`src/rtl/jtag_pkg.sv`:
```
// Shared constants for the JTAG instruction/data register path.
// Opcodes are plain ints so each user can size them to its own IR width.
package jtag_pkg;

    localparam int OP_BYPASS = -1;  // all ones at any IR width once truncated
    localparam int OP_IDCODE = 1;
    localparam int OP_USER   = 2;

    localparam logic [1:0]  IR_CAPTURE     = 2'b01;
    localparam logic [31:0] IDCODE_DEFAULT = 32'h1234_5679;

    typedef enum logic [1:0] {
        DR_BYPASS,
        DR_IDCODE,
        DR_USER
    } dr_sel_e;

endpackage

```
`src/rtl/jtag_shift_reg.sv`:
```
// Generic JTAG shift register: capture / shift-right (tdi in at MSB) / update.
// lsb only moves on posedge tck, so it is stable when sampled on negedge.
module jtag_shift_reg #(
    parameter int           W      = 8,
    parameter logic [W-1:0] SR_RST = '0,
    parameter logic [W-1:0] Q_RST  = '0
) (
    input  logic         tck,
    input  logic         trst,
    input  logic         capture,
    input  logic         shift,
    input  logic         update,
    input  logic         tdi,
    input  logic [W-1:0] cap_val,
    output logic [W-1:0] q,
    output logic         lsb
);

    logic [W-1:0] sr;
    logic [W-1:0] shifted;

    if (W == 1) begin : g_one
        assign shifted = tdi;
    end else begin : g_wide
        assign shifted = {tdi, sr[W-1:1]};
    end

    // NOTE: sequential state uses <= so every flop samples pre-edge values.
    always_ff @(posedge tck or negedge trst) begin
        if (!trst) begin
            sr <= SR_RST;
        end else if (capture) begin
            sr <= cap_val;
        end else if (shift) begin
            sr <= shifted;
        end
    end

    always_ff @(posedge tck or negedge trst) begin
        if (!trst) begin
            q <= Q_RST;
        end else if (update && !capture && !shift) begin
            q <= sr;
        end
    end

    assign lsb = sr[0];

endmodule

```
`src/rtl/jtag_reg_path.sv`:
```
// JTAG IR/DR datapath behind the TAP controller; TDO launched on falling TCK.
// Define JTAG_IDCODE_EN to build the IDCODE register and make it the reset instruction.
module jtag_reg_path
    import jtag_pkg::*;
#(
    parameter int          IR_W       = 4,
    parameter int          USER_W     = 8,
    parameter logic [31:0] IDCODE_VAL = IDCODE_DEFAULT
) (
    input  logic              tck,
    input  logic              trst,
    input  logic              tdi,
    input  logic              cir1,
    input  logic              sir1,
    input  logic              uir1,
    input  logic              cdr1,
    input  logic              sdr1,
    input  logic              udr1,
    output logic              tdo,
    output logic              tdo_en,
    output logic [IR_W-1:0]   ir_q,
    output logic [USER_W-1:0] user_q,
    output logic              user_upd,
    input  logic [USER_W-1:0] user_in
);

    localparam logic [IR_W-1:0] IR_CAP     = IR_W'(IR_CAPTURE);
    localparam logic [IR_W-1:0] OPC_BYPASS = IR_W'(OP_BYPASS);
    localparam logic [IR_W-1:0] OPC_IDCODE = IR_W'(OP_IDCODE);
    localparam logic [IR_W-1:0] OPC_USER   = IR_W'(OP_USER);
`ifdef JTAG_IDCODE_EN
    localparam logic [IR_W-1:0] IR_RST = OPC_IDCODE;
`else
    localparam logic [IR_W-1:0] IR_RST = OPC_BYPASS;
`endif

    // Any IR strobe suppresses the DR group, so one action per cycle at most.
    logic ir_busy, dr_cap, dr_shift, dr_upd;
    assign ir_busy  = cir1 | sir1 | uir1;
    assign dr_cap   = cdr1 & ~ir_busy;
    assign dr_shift = sdr1 & ~ir_busy & ~cdr1;
    assign dr_upd   = udr1 & ~ir_busy & ~cdr1 & ~sdr1;

    logic ir_lsb;
    jtag_shift_reg #(.W(IR_W), .SR_RST(IR_CAP), .Q_RST(IR_RST)) u_ir (
        .tck(tck), .trst(trst), .capture(cir1), .shift(sir1), .update(uir1),
        .tdi(tdi), .cap_val(IR_CAP), .q(ir_q), .lsb(ir_lsb)
    );

    dr_sel_e dr_sel;
    // NOTE: default first in always_comb so no path leaves dr_sel unassigned (no latch).
    always_comb begin
        dr_sel = DR_BYPASS;
        if (ir_q == OPC_USER) begin
            dr_sel = DR_USER;
        end
`ifdef JTAG_IDCODE_EN
        else if (ir_q == OPC_IDCODE) begin
            dr_sel = DR_IDCODE;
        end
`endif
    end

    logic usr_lsb, usr_upd;
    assign usr_upd = dr_upd & (dr_sel == DR_USER);
    jtag_shift_reg #(.W(USER_W)) u_user (
        .tck(tck), .trst(trst),
        .capture(dr_cap & (dr_sel == DR_USER)),
        .shift(dr_shift & (dr_sel == DR_USER)),
        .update(usr_upd),
        .tdi(tdi), .cap_val(user_in), .q(user_q), .lsb(usr_lsb)
    );

`ifdef JTAG_IDCODE_EN
    logic        id_lsb;
    logic [31:0] id_unused;
    jtag_shift_reg #(.W(32), .SR_RST(IDCODE_VAL), .Q_RST(IDCODE_VAL)) u_id (
        .tck(tck), .trst(trst),
        .capture(dr_cap & (dr_sel == DR_IDCODE)),
        .shift(dr_shift & (dr_sel == DR_IDCODE)),
        .update(1'b0),
        .tdi(tdi), .cap_val(IDCODE_VAL), .q(id_unused), .lsb(id_lsb)
    );
`else
    logic id_unused;
    assign id_unused = ^IDCODE_VAL;
`endif

    logic byp;
    always_ff @(posedge tck or negedge trst) begin
        if (!trst) begin
            byp      <= 1'b0;
            user_upd <= 1'b0;
        end else begin
            user_upd <= usr_upd;
            if (dr_sel == DR_BYPASS) begin
                if (dr_cap) begin
                    byp <= 1'b0;
                end else if (dr_shift) begin
                    byp <= tdi;
                end
            end
        end
    end

    logic dr_lsb;
    always_comb begin
        dr_lsb = byp;
        case (dr_sel)
            DR_USER:   dr_lsb = usr_lsb;
`ifdef JTAG_IDCODE_EN
            DR_IDCODE: dr_lsb = id_lsb;
`endif
            default:   dr_lsb = byp;
        endcase
    end

    // Falling-edge launch gives the far end a full half-cycle of setup before its rising edge.
    always_ff @(negedge tck or negedge trst) begin
        if (!trst) begin
            tdo    <= 1'b0;
            tdo_en <= 1'b0;
        end else begin
            tdo    <= sir1 ? ir_lsb : (sdr1 ? dr_lsb : 1'b0);
            tdo_en <= sir1 | sdr1;
        end
    end

endmodule

```
`config.mk`:
```
export PLATFORM = ihp-sg13g2
export DESIGN_NAME = jtag_reg_path
export DESIGN_NICKNAME = d
export VERILOG_FILES = /design/src/rtl/jtag_pkg.sv /design/src/rtl/jtag_shift_reg.sv /design/src/rtl/jtag_reg_path.sv
export SDC_FILE = /design/constraint.sdc
export NUM_CORES = 1
export LEC_CHECK = 0
export BUFFER_PORTS_ARGS = -buffer_cell sg13g2_buf_1
export CORE_UTILIZATION = 35
export DETAILED_ROUTE_END_ITERATION = 7
export GPL_TIMING_DRIVEN = 1
export PLACE_DENSITY = 0.54
export SKIP_CTS_REPAIR_TIMING = 1
export SLEW_MARGIN = 5
export SYNTH_ARGS = -nofsm -noshare
export SYNTH_HDL_FRONTEND = slang
export SYNTH_HIERARCHICAL = 1
export SYNTH_SLANG_ARGS = --single-unit
```
`constraint.sdc`:
```
create_clock -name tck -period 1.6 [get_ports tck]
set_input_delay 0.32 -clock tck [delete_from_list [all_inputs] [get_ports tck]]
set_output_delay 0.32 -clock tck [all_outputs]
set_load 0.05 [all_outputs]
```
Word-level counts from Yosys, hierarchy flattened
Index checks and enable logic that the tools add are counted.
W data, S select, Z words.
{"block": "totals", "regBits": 28, "input_bits": 17, "output_inout_bits": 15, "word_cells": 48}
{"block": "op_classes", "n_eq_ne": 2, "n_mux": 10, "n_bitwise": 15, "n_reduce_logical": 13}
{"op": "$mux W8", "n": 2}
{"op": "$and A1 B1 Y1", "n": 9}
{"op": "$mux W4", "n": 2}
{"op": "$reduce_bool A2 Y1", "n": 3}
{"op": "$mux W1", "n": 5}
{"op": "$eq A4 B2 Y1 const B", "n": 1}
{"op": "$logic_and A1 B1 Y1", "n": 4}
{"op": "$logic_not A1 Y1", "n": 4}
{"op": "$not A1 Y1", "n": 3}
{"op": "$or A1 B1 Y1", "n": 3}
{"op": "$eq A2 B2 Y1 const B", "n": 1}
{"op": "$logic_not A2 Y1", "n": 1}
{"op": "$mux W2", "n": 1}
{"op": "$reduce_and A2 Y1", "n": 1}

Depth between registers and ports, before layout
Gate-level depths: netlist of the first run.
{"block": "depth", "ltp_word": 9, "depth_mapped": 10, "ltp_nobuf": 8}

By module
The synthesis of the first run kept the hierarchy.
{"module": "jtag_shift_reg at u_user", "instances": 1, "cells_per_inst": 62, "area_per_inst_um2": 1288.2, "seq_area_each_um2": 783.8}
{"module": "jtag_shift_reg at u_ir", "instances": 1, "cells_per_inst": 37, "area_per_inst_um2": 693.1, "seq_area_each_um2": 391.9}
{"module": "jtag_reg_path", "instances": 1, "cells_per_inst": 28, "area_per_inst_um2": 431.8, "seq_area_each_um2": 196.0}

==> reports/results.tsv, run 1 <==
stage	metric	value	unit
timing	final worst setup slack	-0.00862	ns
synth	Seq/Total Area, Yosys	56.8	%
synth	largest family of logic cells by synthesized area	simple AND/OR/NAND/NOR gates	
worst_setup_path	Critical Path Start Type	flop	
synth	Seq cells post-synth	28	
power_and_ir_drop	maximum vdd drop	11.0	mV
route	drt wl/cell	22.5	µm
die	# rows	21	
place	I/O Buffers	31	
synth	top cell type by total area after synthesis	dfrbpq_1	
timing	Worst Clk Skew	0.00548	ns
timing	final hold slack	0.273	ns
route	vias per inst	5.20	
die	Initial Utilization	36.8	%
synth	multiplexer share of the synthesized area	12.0	%
synth	synth warn	5	
cts	CTS tree	built	
timing	final setup violation count	1	
timing	Slew Limit Fails	0	
synth	Mapped Area	0.00241	mm²
place	GP Congestion	0.468	
cts	Clock Root Buffer	buf_4	
timing	Slew headroom	89.6	%
synth	post-synthesis instance total	127	
timing	Hold Vio Cnt, Final	0	
die	core area	0.00655	mm²
synth	post-synthesis compound-gate area fraction	8.80	%
finish	fraction of layout cells with a size suffix above 1	11.7	%
global_route	initial antenna violation count	0	
synth	synth unique cells	23	
die	Top Ports	32	
worst_setup_path	CP Data Arrival Time	0.89	ns
place	Cells after DPL	166	
die	Die Ht	118	µm
finish	fillcell total	417	
power_and_ir_drop	P_leak	242	nW
synth	post-synthesis xor/xnor area fraction	0	%
route	Via Count	931	
synth	top cell type's share of synthesized area	56.8	%
outcome	status	complete, but fails checks	
timing	RSZ-0062 raised after global routing	yes	
global_route	largest net degree at the start of global routing	9	
worst_setup_path	Crit Path Class	flop to flop	
cts	Worst-path clk slew	0.05	ns
cts	Sink Count	28	
die	Die W	118	µm
worst_setup_path	crit-path max FO	2	
finish	most frequent cells in the layout	buf_1, dfrbpq_1, mux2_1	
finish	fin nets	195	
cts	clock buffer count from CTS	5	
route	drc violations	0	
cts	Clock Latency Late Sink	0.20	ns
place	worst slack, placed	0.00394	ns
synth	simple-gate portion of the synthesized area	15.0	%
job	Max Cap Viol	0	
timing	max-fanout violation count	0	
finish	final cell count without fillers	179	
global_route	grt ovf	0	
cts	# H-tree levels	2	
route	drt pass-1 iters	3	
worst_setup_path	Req. time, crit path	0.88	ns
finish	Final Instance Area	0.00284	mm²
route	final WL	4.04	mm
synth	top post-synthesis cells by area	dfrbpq_1, mux2_1, o21ai_1	
finish	Finished Core Util	43.3	%
route	Antenna Nets Post-Route	0	
synth	synthesized area per cell	19.0	µm²
global_route	vias in the first global route	997	
timing	Final TNS setup	-0.00862	ns
finish	Syn-to-layout area delta	17.5	%
die	tap cells	0	
min_path	worst min path class	input pin to flop	
place	Post-DP HPWL	3.16	mm
cts	CTS max path bufs	2	
power_and_ir_drop	Power Density	578	mW/mm²
global_route	Global Route Usage Sum	4.31	%
place	DP Area	0.00267	mm²
worst_setup_path	Critical Path End Type	flop	
route	Initial DRC Count	37	
outcome	failing checks	negative setup slack	
finish	n_diodes	0	
finish	leading cell type in the layout, fill and taps excluded	buf_1	
die	die area	0.0139	mm²
global_route	first-pass GRT wire length	6.39	mm
power_and_ir_drop	Power Total	1.64	mW
timing	Slew @ Worst Pin	0.261	ns
## area by class of cell
type / instances / area, µm² / share of cell area (%)
timing repair buffer: 46 / 368 / 13.0
clock buffer: 8 / 94.3 / 3.33
inverter: 13 / 88.9 / 3.13
multi-input combinational: 78 / 865 / 30.5
sequential: 28 / 1380 / 48.6
tie: 4 / 29.0 / 1.02
clock inverter: 2 / 10.9 / 0.384
## power by group
part           internal, mW  switching, mW  total, mW
registers              1.06         0.0416       1.10
logic                 0.110          0.132      0.243
clock network         0.141          0.151      0.292
## synth_stat cells, drive strengths merged
cell type and number:
and3 1, nor3 5, buf 5, nand3 1
nor2b 11, a21o 1, and2 1, a21oi 10
nand2b 2, dfrbpq 28, tiehi 1, nor4 1
tielo 1, o21ai 12, inv 14, or2 2
nor2 3, nand2 12, mux2 16
## per-layer routing
layer | track usage [%] | routed length (µm) | vias to the layer above
Metal3 | 6.86 | 1770 | 0
Metal5 | 0 | 0 | -
Metal2 | 10.9 | 2270 | 395
Metal1 | - | - | 536
Metal4 | 0 | 0 | 0
## state kept, by name, summed over array words and instances, names as in the netlist
signal,count
byp,1
tdo,1
tdo_en,1
u_ir/q,4
u_ir/sr,4
u_user/q,8
u_user/sr,8
user_upd,1
## critical path, cell delays in order (launching register included)
cell      delay, ns
dfrbpq_2       0.21
inv_4          0.03
or2_1          0.11
nor2_2         0.07
mux2_1         0.16
a21o_1         0.10
## cell families (layout without fill, tap and decap cells)
kind of cell | count (synthesis) | in the layout
flops | 28 | 28
simple gates | 39 | 39
other cells | 2 | 4
compound gates | 23 | 23
buf+inv | 19 | 69
mux | 16 | 16
## path summary, 6_finish.rpt
path                                    startpoint                       to  slack (ns)  depth (start not counted)
max                          u_ir/q[0]$_DFFE_PN1P_            tdo$_DFF_NN0_      -0.009                          5
min                                           udr1       user_upd$_DFF_PN0_        0.27                          3
max reg2reg                  u_ir/q[0]$_DFFE_PN1P_            tdo$_DFF_NN0_      -0.009                          5
min reg2reg                u_user/q[4]$_DFFE_PN0P_  u_user/q[4]$_DFFE_PN0P_        0.32                          1
max in group asynchronous                     trst            tdo$_DFF_NN0_        0.43                          1
min in group asynchronous                     trst          byp$_DFFE_PN0P_        0.57                          2
Note: power is estimated with default switching activity, not from simulation.
==> run 2: changes to the inputs <==
--- a/config.mk
+++ b/config.mk
@@ -9,6 +9,7 @@
 export CORE_UTILIZATION = 35
 export DETAILED_ROUTE_END_ITERATION = 7
 export GPL_TIMING_DRIVEN = 1
+export HOLD_SLACK_MARGIN = 0.12
 export PLACE_DENSITY = 0.54
 export SKIP_CTS_REPAIR_TIMING = 1
 export SLEW_MARGIN = 5
==> constraint.sdc (replaced) <==
create_clock -name tck -period 2 [get_ports tck]
set_input_delay 0.4 -clock tck [delete_from_list [all_inputs] [get_ports tck]]
set_output_delay 0.4 -clock tck [all_outputs]
set_load 0.05 [all_outputs]
==> reports/results.tsv, run 2 (synthesis gave the netlist of run 1 again) <==
stage	metric	value	unit	change
outcome	status	completed		
die	core area	0.00655	mm²	unchanged
timing	Worst Clk Skew	0.00653	ns	+0.00105 ns
worst_setup_path	Req. time, crit path	1.60	ns	+0.72 ns
cts	Worst-path clk slew	0.05	ns	about the same
worst_setup_path	Critical Path End Type	output port		
cts	CTS max path bufs	2		unchanged
cts	Clock Latency Late Sink	0.20	ns	about the same
global_route	Global Route Usage Sum	4.41	%	+0.10 points
power_and_ir_drop	Power Density	465	mW/mm²	-20%
worst_setup_path	crit-path max cell delay	0.17	ns	-0.04 ns
die	Top Ports	32		unchanged
die	die area	0.0139	mm²	unchanged
place	GP Congestion	0.465		-0.58%
cts	clock buffer count from CTS	5		unchanged
worst_setup_path	cell family with most CP delay	flip-flops		
finish	fin nets	192		-1.5%
timing	final setup violation count	0		-1
worst_setup_path	Crit Path Class	flop to output port		
timing	Hold Vio Cnt, Final	0		unchanged
worst_setup_path	CP Data Arrival Time	1.52	ns	+0.63 ns
finish	leading cell type in the layout, fill and taps excluded	buf_1		
power_and_ir_drop	P_leak	247	nW	+2.1%
finish	final cell count without fillers	174		-2.8%
finish	Syn-to-layout area delta	13.7	%	
global_route	largest net degree at the start of global routing	9		unchanged
timing	Final TNS setup	0	ns	+0.00862 ns
finish	most frequent cells in the layout	buf_1, dfrbpq_1, mux2_1		
finish	Final Instance Area	0.00274	mm²	-3.3%
power_and_ir_drop	Power Total	1.27	mW	-22%
place	I/O Buffers	31		unchanged
timing	Slew Limit Fails	0		unchanged
worst_setup_path	Critical Path Start Type	flop		
place	Cells after DPL	167		+0.60%
worst_setup_path	worst path bufs/invs	1		unchanged
timing	max-fanout violation count	0		unchanged
timing	RSZ-0062 raised after global routing	no		
timing	Slew headroom	84.3	%	-5.2 points
finish	n_diodes	0		unchanged
die	Die W	118	µm	unchanged
die	Die Ht	118	µm	unchanged
global_route	first-pass GRT wire length	6.56	mm	+2.6%
route	vias per inst	5.40		+3.8%
global_route	vias in the first global route	1027		+3.0%
timing	Slew @ Worst Pin	0.393	ns	+0.132 ns
route	Via Count	939		+0.86%
place	Post-DP HPWL	3.17	mm	+0.20%
route	Initial DRC Count	27		-27%
die	# rows	21		unchanged
power_and_ir_drop	maximum vdd drop	4.43	mV	-60%
finish	fillcell total	412		-1.2%
finish	fraction of layout cells with a size suffix above 1	6.90	%	-4.8 points
route	drt wl/cell	23.2	µm	+3.0%
job	Max Cap Viol	0		unchanged
route	final WL	4.04	mm	+0.12%
worst_setup_path	slowest stage cell, crit path	dfrbpq_1		
finish	Top Registers	u_user/q: 8 flops, u_user/sr: 8 flops		
cts	Clock Root Buffer	buf_4		
route	drc violations	0		unchanged
cts	# H-tree levels	2		unchanged
cts	CTS tree	built		
global_route	grt ovf	0		unchanged
die	Initial Utilization	36.8	%	unchanged
cts	Sink Count	28		unchanged
place	DP Area	0.00265	mm²	-0.68%
route	Metal2 wire length	2.33	mm	+2.7%
die	tap cells	0		unchanged
min_path	worst min path class	flop to flop		
worst_setup_path	crit-path max FO	1		-1
route	Metal3 wire len	1.71	mm	-3.3%
global_route	initial antenna violation count	0		unchanged
route	Antenna Nets Post-Route	0		unchanged
worst_setup_path	crit-path cells	buf_2		
route	drt pass-1 iters	4		+1
route	Metal4 routed WL	1	µm	+1 µm
## run 2: cell count changes in the layout (fill, tap and decap cells not counted), sizes merged
cell,before,now
buf,54,49
## run 2: metal layers
layer   track usage [%]  part of all wire, %  vias up
Metal3             6.76                   42        2
Metal2             11.5                   58      406
Metal4                0                0.025        0
Metal5                0                    0        -
Metal1                -                    -      531
## run 2: area by class of cell
type	instances	area [µm²]	share of cell area, %
clock buffers	6	79.8	2.91
multi-input cells	78	865	31.5
repair buffers	43	316	11.5
clock inverters	2	10.9	0.397
inverters	13	70.8	2.58
flip-flops and latches	28	1370	50.0
tie cells	4	29.0	1.06
## run 2: report_power, final
group / total (mW) / internal, mW / switching, mW
Sequential: 0.873 / 0.846 / 0.0271
Combinational: 0.176 / 0.0752 / 0.101
Clock: 0.226 / 0.101 / 0.124
## run 2: worst paths after layout
kind	startpoint	to	slack, ns	cells after the start
setup / recovery	tdo_en$_DFF_NN0_	tdo_en	0.08	1
max in group asynchronous	trst	tdo$_DFF_NN0_	0.54	1
hold / removal	u_user/q[0]$_DFFE_PN0P_	u_user/q[0]$_DFFE_PN0P_	0.32	1
hold reg to reg	u_user/q[0]$_DFFE_PN0P_	u_user/q[0]$_DFFE_PN0P_	0.32	1
setup reg to reg	u_ir/q[0]$_DFFE_PN1P_	tdo$_DFF_NN0_	0.18	5
min in group asynchronous	trst	user_upd$_DFF_PN0_	0.70	2
## run 2: metrics by stage
step	utilization, %	setup slack [ns]	hold WS [ns]
floorplan	-	0.0778	0.291
global placement	40.5	0.181	0.306
detailed placement	40.5	0.144	0.310
CTS	41.8	0.000837	0.324
global route	41.9	0.0376	0.335
finish	41.9	0.0815	0.319
